### config.mk
export PLATFORM = ihp-sg13g2
export DESIGN_NAME = fetch_sequencer
export DESIGN_NICKNAME = d
export VERILOG_FILES = /design/src/rtl/fetch_sequencer.sv
export SDC_FILE = /design/constraint.sdc
export NUM_CORES = 1
export LEC_CHECK = 0
export BUFFER_PORTS_ARGS = -buffer_cell sg13g2_buf_2
export CELL_PAD_IN_SITES_DETAIL_PLACEMENT = 1
export CELL_PAD_IN_SITES_GLOBAL_PLACEMENT = 2
export CORE_MARGIN = 17
export CORE_UTILIZATION = 30
export CTS_BUF_LIST = sg13g2_buf_4
export CTS_CLUSTER_DIAMETER = 150
export DETAILED_ROUTE_END_ITERATION = 16
export PLACE_DENSITY_LB_ADDON = 0.3
export SLEW_MARGIN = 20
export SYNTH_ARGS = -nofsm -noshare
export SYNTH_HDL_FRONTEND = slang
export SYNTH_SLANG_ARGS = --single-unit
### constraint.sdc
create_clock -name clk -period 3.65 [get_ports clk]
set_input_delay 0.1825 -clock clk [delete_from_list [all_inputs] [get_ports clk]]
set_output_delay 0.1825 -clock clk [all_outputs]
set_load 0.01 [all_outputs]
### src/rtl/fetch_sequencer.sv
// Fetch-stage sequencer: owns the fetch PC, drives the instruction ROM and buffers returned words for decode.
// Optional build macro FETCH_PERF_CNT_EN adds the perf_fetched / perf_stall counters.
module fetch_sequencer #(
  parameter int ADDR_W   = 6,
  parameter int DATA_W   = 32,
  parameter int PROG_LEN = 12,
  parameter int RESET_PC = 0
) (
  input  logic              clk,
  input  logic              rst_n,
  input  logic              start,
  input  logic              redirect_valid,
  input  logic [ADDR_W-1:0] redirect_pc,
  output logic [ADDR_W-1:0] rom_addr,
  input  logic [DATA_W-1:0] rom_data,
  output logic              inst_valid,
  input  logic              inst_ready,
  output logic [DATA_W-1:0] inst_data,
  output logic [ADDR_W-1:0] inst_pc,
  output logic              busy,
  output logic              halted
`ifdef FETCH_PERF_CNT_EN
  ,
  output logic [31:0]       perf_fetched,
  output logic [31:0]       perf_stall
`endif
);

  localparam logic [ADDR_W-1:0] LP_END   = ADDR_W'(PROG_LEN);
  localparam logic [ADDR_W-1:0] LP_RESET = ADDR_W'(RESET_PC);

  typedef enum logic [1:0] {S_IDLE, S_FETCH, S_HALT} state_t;

  state_t            r_state;
  logic [ADDR_W-1:0] r_fetch_pc;
  logic [1:0]        r_count;
  logic              r_busy;
  logic              r_halted;
  logic [DATA_W-1:0] r_buf_data [2];
  logic [ADDR_W-1:0] r_buf_pc   [2];

  logic              w_pop;
  logic              w_issue;
  logic              w_redirect;
  logic              w_pc_done;
  logic [1:0]        w_count_after_pop;

  // Redirect is ignored in IDLE; issue needs buffer space (or a same-cycle pop).
  assign w_redirect        = redirect_valid && (r_state != S_IDLE);
  assign w_pc_done         = (r_fetch_pc >= LP_END);
  assign w_pop             = inst_valid && inst_ready;
  assign w_issue           = (r_state == S_FETCH) && !w_pc_done &&
                             ((r_count < 2'd2) || w_pop) && !redirect_valid;
  assign w_count_after_pop = r_count - {1'b0, w_pop};

  always_ff @(posedge clk or negedge rst_n) begin
    if (!rst_n) begin
      r_state    <= S_IDLE;
      r_fetch_pc <= LP_RESET;
      r_count    <= 2'd0;
      r_busy     <= 1'b0;
      r_halted   <= 1'b0;
    end else if (w_redirect) begin
      r_state    <= S_FETCH;
      r_fetch_pc <= redirect_pc;
      r_count    <= 2'd0;
      r_busy     <= 1'b1;
      r_halted   <= 1'b0;
    end else begin
      case (r_state)
        S_IDLE: begin
          if (start) begin
            r_state    <= S_FETCH;
            r_fetch_pc <= LP_RESET;
            r_busy     <= 1'b1;
          end
        end
        S_FETCH: begin
          r_count <= w_count_after_pop + {1'b0, w_issue};
          if (w_issue) begin
            r_fetch_pc <= r_fetch_pc + ADDR_W'(1);
          end
          if (w_pc_done && (w_count_after_pop == 2'd0)) begin
            r_state  <= S_HALT;
            r_busy   <= 1'b0;
            r_halted <= 1'b1;
          end
        end
        default: begin
          r_state <= S_HALT;
        end
      endcase
    end
  end

  // Head lives in entry 0; a pop shifts entry 1 down, a push fills the first free slot.
  always_ff @(posedge clk) begin
    if (w_issue) begin
      if (w_pop && (r_count == 2'd2)) begin
        r_buf_data[0] <= r_buf_data[1];
        r_buf_pc[0]   <= r_buf_pc[1];
        r_buf_data[1] <= rom_data;
        r_buf_pc[1]   <= r_fetch_pc;
      end else if (w_pop) begin
        r_buf_data[0] <= rom_data;
        r_buf_pc[0]   <= r_fetch_pc;
      end else begin
        r_buf_data[r_count[0]] <= rom_data;
        r_buf_pc[r_count[0]]   <= r_fetch_pc;
      end
    end else if (w_pop) begin
      r_buf_data[0] <= r_buf_data[1];
      r_buf_pc[0]   <= r_buf_pc[1];
    end
  end

  assign rom_addr   = r_fetch_pc;
  assign inst_valid = (r_count != 2'd0);
  assign inst_data  = inst_valid ? r_buf_data[0] : '0;
  assign inst_pc    = inst_valid ? r_buf_pc[0] : '0;
  assign busy       = r_busy;
  assign halted     = r_halted;

`ifdef FETCH_PERF_CNT_EN
  logic [31:0] r_perf_fetched;
  logic [31:0] r_perf_stall;

  always_ff @(posedge clk or negedge rst_n) begin
    if (!rst_n) begin
      r_perf_fetched <= '0;
      r_perf_stall   <= '0;
    end else begin
      if (w_pop && !(&r_perf_fetched)) begin
        r_perf_fetched <= r_perf_fetched + 32'd1;
      end
      if ((r_state == S_FETCH) && inst_valid && !inst_ready && !(&r_perf_stall)) begin
        r_perf_stall <= r_perf_stall + 32'd1;
      end
    end
  end

  assign perf_fetched = r_perf_fetched;
  assign perf_stall   = r_perf_stall;
`endif

endmodule

Word level (Yosys, flattened, before mapping) --
Memory sizes are Yosys's and may differ from the RTL's. Index checks and enable logic that the tools add are counted.
Storage, ports and cells: RAM bits 76, register bits 12, output and inout port bits 47, memories kept 2, word-level logic and storage cells 86, bits of input ports 43
Cells by class: bitwise logic cells 4, $add $sub $neg 3, muxes and demuxes 42, reduce and logical (&&, ||, !) cells 23, $lt $le $gt $ge 2, eq/ne operators 5
Memory list:
- r_buf_data | words 2, width 32, read ports 2, clocked after Yosys merged registers in 0, wr ports 2, RTL line 39 | logic [DATA_W-1:0] r_buf_data [2];
- r_buf_pc | words 2, width 6, read ports 2, clocked after Yosys merged registers in 0, wr ports 2, RTL line 40 | logic [ADDR_W-1:0] r_buf_pc [2];
Operators with widths (count):
- 32-bit two-way mux | 4
- 6-bit two-way mux | 7
- 32-bit OR reduction | 1
- 1-bit two-way mux | 23
- 6-bit case mux with 2 select lines | 1
- 2-bit two-way mux | 5
- 2-bit nonzero test | 4
- 1-bit logical AND | 7
- 6-bit by 1-bit adder with 6-bit output (second input constant) | 1
- 6-bit by 4-bit greater-or-equal comparator with 1-bit output (second input constant) | 1
- 3-bit inequality test (second input constant) | 2
- 3-bit AND reduction | 2
- 6-bit OR reduction | 1
- 2-bit logical NOT | 2
- 1-bit OR | 4
- 2-bit case mux with 2 select lines | 1
- 2-bit AND reduction | 2
- 3-bit by 2-bit inequality test with 1-bit output (second input constant) | 1
- 3-bit nonzero test | 1
- 2-bit by 1-bit adder with 2-bit output | 1
- 2-bit by 1-bit equality test with 1-bit output (second input constant) | 1
- 2-bit equality test (second input constant) | 1
- 1-bit logical NOT | 2
- 2-bit less-than comparator (second input constant) | 1
- 3 further kinds | 3

Depth between registers and ports, before layout --
Gate-level depths: netlist of run 1.
word-level depth 10, gate-level depth with buffers 8, depth with buffers taken out 5

Least setup slack after synthesis of run 1 --
Ideal clock, no wire load.
path type reg2reg, from reg r_fetch_pc[4] (netlist: rom_addr[4]), to mem r_buf_data[0][18], stages on the path, launching flop included 8, data arrival time 1.077 ns, data required time 3.528 ns, setup slack 2.451 ns, clock period less this slack 1.199 ns, path through dfrbpq_1 -> or2_1 -> nor4_2 -> and2_2 -> buf_8 -> buf_16 -> mux2_1 -> mux2_1
RTL lines:
- start: declaration | RTL line 35 | logic [ADDR_W-1:0] r_fetch_pc;
- start signal: assignment | RTL line 65 | r_fetch_pc <= redirect_pc;
- start signal: assignment | RTL line 81 | r_fetch_pc <= r_fetch_pc + ADDR_W'(1);
- end: declaration | RTL line 39

==> qor.txt, run 1 <==
Vias/cell: 5.14
tap cells: 0
vias: 2736
Post-route DRC: 0
Max FO, Critical Path: 8
hpwl dp: 10900 um
critical path depth in cells: 8
WHS: 75.7 ps
post-synthesis sequential area ratio: 56.0%
CTS buffer count: 17
share of the synthesized area in the top cell type: 56.0%
unrepaired setup endpoints after global routing: false
crit path cell chain: and2_1 -> nor4_2 -> and2_2 -> buf_1 -> buf_1 -> buf_1 -> mux2_1 -> mux2_1
# fillers: 1714
vias in the first global route: 3218
Slew Limit Fails: 0
Synth Register Bits: 88
setup bufs post-CTS: 0
CP max-delay cell: buf_1
Setup Crit Path Kind: flip-flop to flip-flop
Initial Util: 31.1%
drt first pass iters: 4
GRT Resource Usage Total: 5.05%
fin worst setup slack: 1740 ps
CTS max path bufs: 2
failing checks: max-fanout violations
Post-Route WL: 13800 um
worst endpoint required time: 3830 ps
Power Density: 360 nW/um2
most used cell, CP: buf_1
Hold Crit Class: input port to flip-flop
Die Wd: 194 um
crit-path max cell delay: 280 ps
synth unique cells: 24
count of final setup violators: 0
Critical path buffers and inverters: 3
pre-CTS setup slack: 1680 ps
H-tree Lvls: 4
Clock Skews: 6.69 ps
gr ovfl total: 0
Slew @ Worst Pin: 410 ps
CP arrival: 2090 ps
TritonCTS clock tree: built
# hold bufs at CTS: 0
final antenna-violating net count: 0
Root Driver: buf_4
initial antenna violation count: 0
# rows: 41
startpoint types: flip-flop
IO Pins: 90
Leak: 973 nW
Max-cap violations: 0
final setup TNS: 0 ps
# diodes: 0
Worst-path clk slew: 50 ps
cell taking the most area after synthesis: dfrbpq_1
Final Non-Filler Cells: 532
port bufs: 89
top cells by area, synth: dfrbpq_1 (56%), mux2_1 (26%), nor2b_1 (5.3%)
Syn Inst Count: 336
worst vdd ir: 2570 uV
Max transition margin: 83.7%
CP Capture Type: flip-flop
final hold viol count: 0
synth warn: 1
GP Congestion: 0.486
# nets final: 569
Reg2Reg Depth: 8
Finished Core Util: 37.1%
Clock Latency Late Sink: 300 ps
share of layout cells above drive strength 1: 20.5%
first-pass GRT wire length: 21200 um
core area: 24800 um2
chip height: 194 um
max-fanout violation count: 1
outcome: finished, violations left
Syn Std Cell Area: 7700 um2
Tmin final: 1910 ps
largest net degree at the start of global routing: 17
Post-CTS Resized: 0
DIE AREA: 37700 um2
hold depth: 3
Fmax: 523 MHz
dpl cells: 507
period utilisation layout: 52.4%
Initial DRC Count: 105
CP top delay family: buffers and inverters
syn_area_per_cell: 22.9 um2
Routed WL per cell: 26.0 um
synth-to-layout area growth: 19.5%
clock sink total: 88
[metal layers]
layer	wire length (um)	global-route usage [%]
Metal2	7250	11.9
Metal5	0	0
Metal3	6450	8.58
Metal4	118	0
[final timing paths]
| kind | from | end | slack (ps) |
|---|---|---|---|
| min reg2reg | r_buf_pc[1][5]$_DFFE_PP_ | r_buf_pc[1][5]$_DFFE_PP_ | 280 |
| min | redirect_pc[4] | rom_addr[4]$_DFFE_PN0P_ | 80 |
| max | rom_addr[2]$_DFFE_PN0P_ | r_buf_data[0][23]$_DFFE_PP_ | 1740 |
| min in group asynchronous | rst_n | rom_addr[0]$_DFFE_PN0P_ | 90 |
| max reg2reg | rom_addr[2]$_DFFE_PN0P_ | r_buf_data[0][23]$_DFFE_PP_ | 1740 |
| max in group asynchronous | rst_n | r_count[1]$_DFFE_PN0P_ | 3250 |
[synthesized netlist by cell type (all sizes together)]
library cell  number
mux2             110
a22oi              5
or2                2
nor2              15
tiehi              1
nand2              9
nand2b             1
inv                7
a21oi              8
nor4               2
and2               6
nand3              4
a221oi             3
a21o               1
nor2b             45
buf               18
dfrbpq            88
o21ai             11
[state kept, by name (all words and copies together) (netlist names)]
name        flops
r_state         2
r_count         2
halted          1
r_buf_data     64
r_buf_pc       12
rom_addr        6
busy            1
[power breakdown]
| part | internal [mW] | total [mW] | switching [mW] |
|---|---|---|---|
| combinational | 0.578 | 0.956 | 0.378 |
| clock | 0.177 | 0.394 | 0.217 |
| sequential | 1.83 | 1.96 | 0.134 |
| total | 2.58 | 3.31 | 0.729 |
[layout by cell type (no fill, tap or decap), drive strengths merged]
| master | instances |
|---|---|
| a22oi | 5 |
| a21oi | 8 |
| dfrbpq | 88 |
| or2 | 2 |
| nand2b | 1 |
| and2 | 6 |
| buf | 131 |
| nor2b | 45 |
| nand2 | 9 |
| nor2 | 15 |
| o21ai | 11 |
| nand3 | 4 |
| a221oi | 3 |
| mux2 | 110 |
| tiehi | 76 |
| inv | 15 |
| nor4 | 2 |
| a21o | 1 |
[worst register-to-register path, stage by stage, from the launching register on]
cell and delay, ps:
dfrbpq_1 250, and2_1 140, nor4_2 160, and2_2 190, buf_1 190, buf_1 260
buf_1 280, mux2_1 220, mux2_1 110
[per-stage QoR]
step / power (mW) / area [um2]
6_report: 3.31 / 9200
5_1_grt: 3.51 / 9200
4_1_cts: 3.37 / 9200
3_5_place_dp: 2.96 / 8910
3_3_place_gp: 2.94 / 8910
2_1_floorplan: 2.75 / 8240
[cells by family (layout without fill, tap and decap cells)]
kind of cell / after synthesis / count (layout) / synth area share [%]
other: 1 / 76 / 0.0943
and+or+nand+nor: 84 / 84 / 9.62
buffers and inverters: 25 / 146 / 4.67
DFF: 88 / 88 / 56.0
AOI/OAI and AO/OA: 28 / 28 / 3.68
muxes: 110 / 110 / 25.9
[final cells by class]
type / count / area, um2 / area share (%)
tie cells: 76 / 552 / 6.00
multi-input cells: 222 / 3020 / 32.8
inverters: 7 / 38.1 / 0.414
repair buffers: 114 / 989 / 10.7
flip-flops and latches: 88 / 4310 / 46.9
clock inverters: 8 / 43.5 / 0.473
clock buffers: 17 / 247 / 2.68
Note: power is estimated with default switching activity, not from simulation.
==> run 2, diff against run 1 <==
==> constraint.sdc (replaced) <==
create_clock -name clk -period 1.93 [get_ports clk]
set_input_delay 0.0965 -clock clk [delete_from_list [all_inputs] [get_ports clk]]
set_output_delay 0.0965 -clock clk [all_outputs]
set_load 0.01 [all_outputs]
==> run 2 against run 1 <==
The run still ends with max-fanout violations unresolved. Hold slack better by 52 ps. Routed wire length up 6.4%. Clock-buffer cell count unchanged. Power up 92%. Non-clock buffer count up 48. Flip-flop and latch count unchanged. Critical path depth down 1.
==> qor.txt, run 2 (synthesis gave the netlist of run 1 again) <==
largest net degree at the start of global routing: 17
Clock Latency Late Sink: 300 ps
wire length on Metal3: 6660 um
# nets final: 617
H-tree Lvls: 4
Clock Skews: 7.89 ps
DIE AREA: 37700 um2
# diodes: 0
Max transition margin: 88.5%
worst endpoint required time: 1830 ps
Sw Ratio: 22.3%
Max-cap violations: 0
final setup TNS: 0 ps
hold depth: 4
NetSw: 1.42 mW
most common cell after layout, fill and taps aside: mux2_1
Reg with most FFs: r_buf_data
Metal2 wire length: 8020 um
outcome: finished, violations left
tap cells: 0
Reg2Reg Depth: 7
drt first pass iters: 4
failing checks: max-fanout violations
port bufs: 89
share of layout cells above drive strength 1: 20.2%
highest metal used: Metal4
Post-Route WL: 14700 um
Setup Crit Path Kind: flip-flop to output pin
synth-to-layout area growth: 29.1%
hpwl dp: 11100 um
CP arrival: 1560 ps
# rows: 41
max reg flops: 64
Fmax: 605 MHz
GRT Resource Usage Total: 5.40%
Initial Util: 31.1%
max-fanout violation count: 1
core area: 24800 um2
Finished Core Util: 40.1%
Max FO, Critical Path: 8
Hold Crit Class: input port to flip-flop
unrepaired setup endpoints after global routing: false
Comb pwr share: 29.8%
commonest non-fill, non-tap cells in the layout: mux2_1 (110), buf_2 (96), dfrbpq_1 (88)
clock sink total: 88
CTS buffer count: 17
gr ovfl total: 0
IO Pins: 90
GP Congestion: 0.491
Power Density: 641 nW/um2
Tmin final: 1650 ps
Routed WL per cell: 25.3 um
Pint: 4.95 mW
Reg power frac: 58.3%
Die Wd: 194 um
Slew @ Worst Pin: 288 ps
vias: 2949
count of final setup violators: 0
final antenna-violating net count: 0
CTS max path bufs: 2
Worst-path clk slew: 50 ps
first-pass GRT wire length: 22900 um
worst vdd ir: 7710 uV
final hold viol count: 0
Metal4 wire length: 22 um
Slew Limit Fails: 0
initial antenna violation count: 0
Initial DRC Count: 118
CP Capture Type: output pin
Clk network pwr share: 11.9%
Leak: 942 nW
setup bufs post-CTS: 0
TritonCTS clock tree: built
period utilisation layout: 85.7%
vias in the first global route: 3506
Vias/cell: 5.08
chip height: 194 um
startpoint types: flip-flop
Root Driver: buf_4
Post-route DRC: 0
run 2: worst max-delay path, stage by stage, from the launching register on:
cell and delay [ps]:
dfrbpq_1 250, nor2_1 150, buf_1 180, buf_2 160, buf_1 180, buf_1 190
nor2b_1 60, buf_2 90
run 2: layer usage:
layer	vias up	GRT usage, %
Metal3	7	8.96
Metal4	0	0
Metal1	1641	-
Metal2	1301	13.1
Metal5	-	0
run 2: area by class of cell:
cell class                      count  area, um2
Clock buffer                       17        247
Clock inverter                      8       43.5
Fill cell                        1659      14800
Inverter                            7       38.1
Multi-Input combinational cell    222       3020
Sequential cell                    88       4310
Tie cell                           76        552
Timing Repair Buffer              162       1730
run 2: worst paths after layout:
kind | endpoint | slack, ps | start
setup / recovery | inst_data[15] | 280 | r_count[0]$_DFFE_PN0P_
hold / removal | r_count[0]$_DFFE_PN0P_ | 130 | inst_ready
setup reg to reg | r_buf_data[0][24]$_DFFE_PP_ | 400 | rom_addr[2]$_DFFE_PN0P_
hold reg to reg | r_buf_pc[1][5]$_DFFE_PP_ | 280 | r_buf_pc[1][5]$_DFFE_PP_
max in group asynchronous | r_state[0]$_DFFE_PN0P_ | 1260 | rst_n
min in group asynchronous | rom_addr[0]$_DFFE_PN0P_ | 360 | rst_n
run 2: what timing repair did:
action | CTS | global route
endpoints found under the setup margin | 0 | 7
gates resized for setup | 0 | 1
hold endpoints to repair | 44 | 0
hold buffers | 41 | 0
run 2: stage by stage:
step,hold slack [ps],instances,setup WS (ps),total power [mW],area (um2)
after global routing,116,580,51.7,6.74,9940
after CTS,114,580,146,6.46,9940
final,128,580,276,6.37,9940
after global placement,266,514,436,5.59,8980
after floorplan,161,411,731,5.20,8240
after detailed placement,268,514,385,5.64,8980
run 2: power groups by stage:
| stage | registers (mW) | logic (mW) | clock network, mW |
|---|---|---|---|
| 6_report | 3.71 | 1.90 | 0.759 |
| 5_1_grt | 3.77 | 2.10 | 0.871 |
| 3_3_place_gp | 3.74 | 1.85 | 0 |
| 3_5_place_dp | 3.76 | 1.88 | 0 |
| 4_1_cts | 3.72 | 1.94 | 0.799 |
| 2_1_floorplan | 3.67 | 1.52 | 0 |
==> run 3, diff against run 2 <==
--- a/config.mk
+++ b/config.mk
@@ -8,6 +8,7 @@
 export BUFFER_PORTS_ARGS = -buffer_cell sg13g2_buf_2
 export CELL_PAD_IN_SITES_DETAIL_PLACEMENT = 1
 export CELL_PAD_IN_SITES_GLOBAL_PLACEMENT = 2
+export CORE_ASPECT_RATIO = 1.75
 export CORE_MARGIN = 17
 export CORE_UTILIZATION = 30
 export CTS_BUF_LIST = sg13g2_buf_4
==> run 3 against run 2 <==
The flow still finishes with violations (max-fanout violations). Clock-buffer cell count stayed put. Highest routed layer unchanged. Setup slack improved by 76 ps. Combinational power is essentially flat. Clock power hardly changed. Via count fell by 2.2%.
==> qor.txt, run 3 (synthesis gave the netlist of run 1 again) <==
Max transition margin: 78.4%
Design Power: 6.34 mW
most used cell, CP: buf_1
Reg2Reg Depth: 6
Reg2Reg Setup Slack: 350 ps
Tmin final: 1580 ps
gr ovfl total: 0
count of final setup violators: 0
final hold viol count: 0
final antenna-violating net count: 0
Worst-path clk slew: 50 ps
Setup Crit Path Kind: flip-flop to flip-flop
failing checks: max-fanout violations
period utilisation layout: 81.7%
Max-cap violations: 0
Worst setup startpoint: r_count[0]$_DFFE_PN0P_
tap cells: 0
worst vdd ir: 5300 uV
Clock Latency Late Sink: 290 ps
Slew @ Worst Pin: 542 ps
Root Driver: buf_4
CP Capture Type: flip-flop
vias: 2884
Post-CTS Resized: 0
Max FO, Critical Path: 8
commonest non-fill, non-tap cells in the layout: mux2_1 (110), buf_2 (89), dfrbpq_1 (88)
port bufs: 89
clock sink total: 88
Post-route DRC: 0
Post-Route WL: 14700 um
worst endpoint required time: 2100 ps
Leak: 959 nW
Worst Setup EP: r_buf_data[0][28]$_DFFE_PP_
# fillers: 1721
Initial DRC Count: 94
DIE AREA: 38100 um2
Final Non-Filler Cells: 570
# rows: 55
GP Congestion: 0.511
WHS: 25.6 ps
CTS buffer count: 17
Routed WL per cell: 25.9 um
H-tree Lvls: 4
max reg flops: 64
# diodes: 0
vias in the first global route: 3382
GRT Resource Usage Total: 5.37%
chip height: 246 um
hpwl dp: 11500 um
CTS max path bufs: 2
synth-to-layout area growth: 27.6%
unrepaired setup endpoints after global routing: false
core area: 25000 um2
max-fanout violation count: 1
Reg with most FFs: r_buf_data
final setup TNS: 0 ps
Fmax: 634 MHz
TritonCTS clock tree: built
Die Wd: 155 um
CP max-delay cell: buf_1
first-pass GRT wire length: 22800 um
Hold Crit Class: input port to flip-flop
Slew Limit Fails: 0
Power Density: 646 nW/um2
# nets final: 607
startpoint types: flip-flop
drt first pass iters: 4
initial antenna violation count: 0
IO Pins: 90
share of layout cells above drive strength 1: 19.1%
crit-path max cell delay: 330 ps
CP arrival: 1750 ps
most common cell after layout, fill and taps aside: mux2_1
dpl cells: 507
largest net degree at the start of global routing: 17
outcome: finished, violations left
Clock Skews: 6.03 ps
Initial Util: 30.7%
crit path cell chain: nor2_1 -> buf_1 -> nand2_1 -> o21ai_1 -> buf_1 -> mux2_1
worst r2r dst: r_buf_data[0][28]$_DFFE_PP_
r2r startpoint: r_count[0]$_DFFE_PN0P_
Vias/cell: 5.06
==> run 3: routing by layer <==
layer / GRT usage (%) / share of wire [%] / routed length [um]
Metal2: 13.8 / 58 / 8610
Metal4: 0 / 0.26 / 38
Metal3: 8.26 / 41 / 6090
Metal5: 0 / 0 / 0
==> run 3: area by class of cell <==
type | instances | area (um2) | share of cell area [%]
flip-flops and latches | 88 | 4310 | 43.9
multi-input cells | 222 | 3020 | 30.7
repair buffers | 152 | 1610 | 16.4
tie cells | 76 | 552 | 5.62
clock buffers | 17 | 247 | 2.51
clock inverters | 8 | 43.5 | 0.443
inverters | 7 | 38.1 | 0.388
==> run 3: how the worst min path moves through the flow <==
stage,start,end,cells past startpoint
2_1_floorplan,redirect_valid,r_state[1]$_DFFE_PN0P_,1
3_3_place_gp,r_buf_pc[1][4]$_DFFE_PP_,r_buf_pc[1][4]$_DFFE_PP_,2
3_5_place_dp,r_buf_pc[1][4]$_DFFE_PP_,r_buf_pc[1][4]$_DFFE_PP_,2
4_1_cts,redirect_pc[2],rom_addr[2]$_DFFE_PN0P_,3
5_1_grt,redirect_pc[3],rom_addr[3]$_DFFE_PN0P_,3
6_report,redirect_pc[0],rom_addr[0]$_DFFE_PN0P_,3
==> run 3: report_power, final <==
part	internal [mW]	switching (mW)
clock	0.334	0.424
combinational	1.14	0.739
sequential	3.45	0.253
total	4.93	1.42
==> run 3: timing repair <==
item,CTS,global route
hold buffers,35,3
setup endpoints to repair,0,0
setup buffers,0,0
hold endpoints to repair,38,3
==> run 3: metrics by stage <==
| stage | utilization, % | setup slack [ps] | area, um2 |
|---|---|---|---|
| 6_report | 39.2 | 352 | 9820 |
| 3_3_place_gp | 35.6 | 376 | 8910 |
| 4_1_cts | 39.0 | 299 | 9770 |
| 2_1_floorplan | - | 731 | 8240 |
| 5_1_grt | 39.2 | 183 | 9820 |
| 3_5_place_dp | 35.6 | 315 | 8910 |
==> run 3: critical path: cells and delay by family (launching register included) <==
kind                   cells  cell delay [ps]
buffers and inverters      2              540
flip-flops                 1              250
AO/OA/AOI/OAI              1              230
multiplexers               1              220
AND/OR/NAND/NOR            2              220
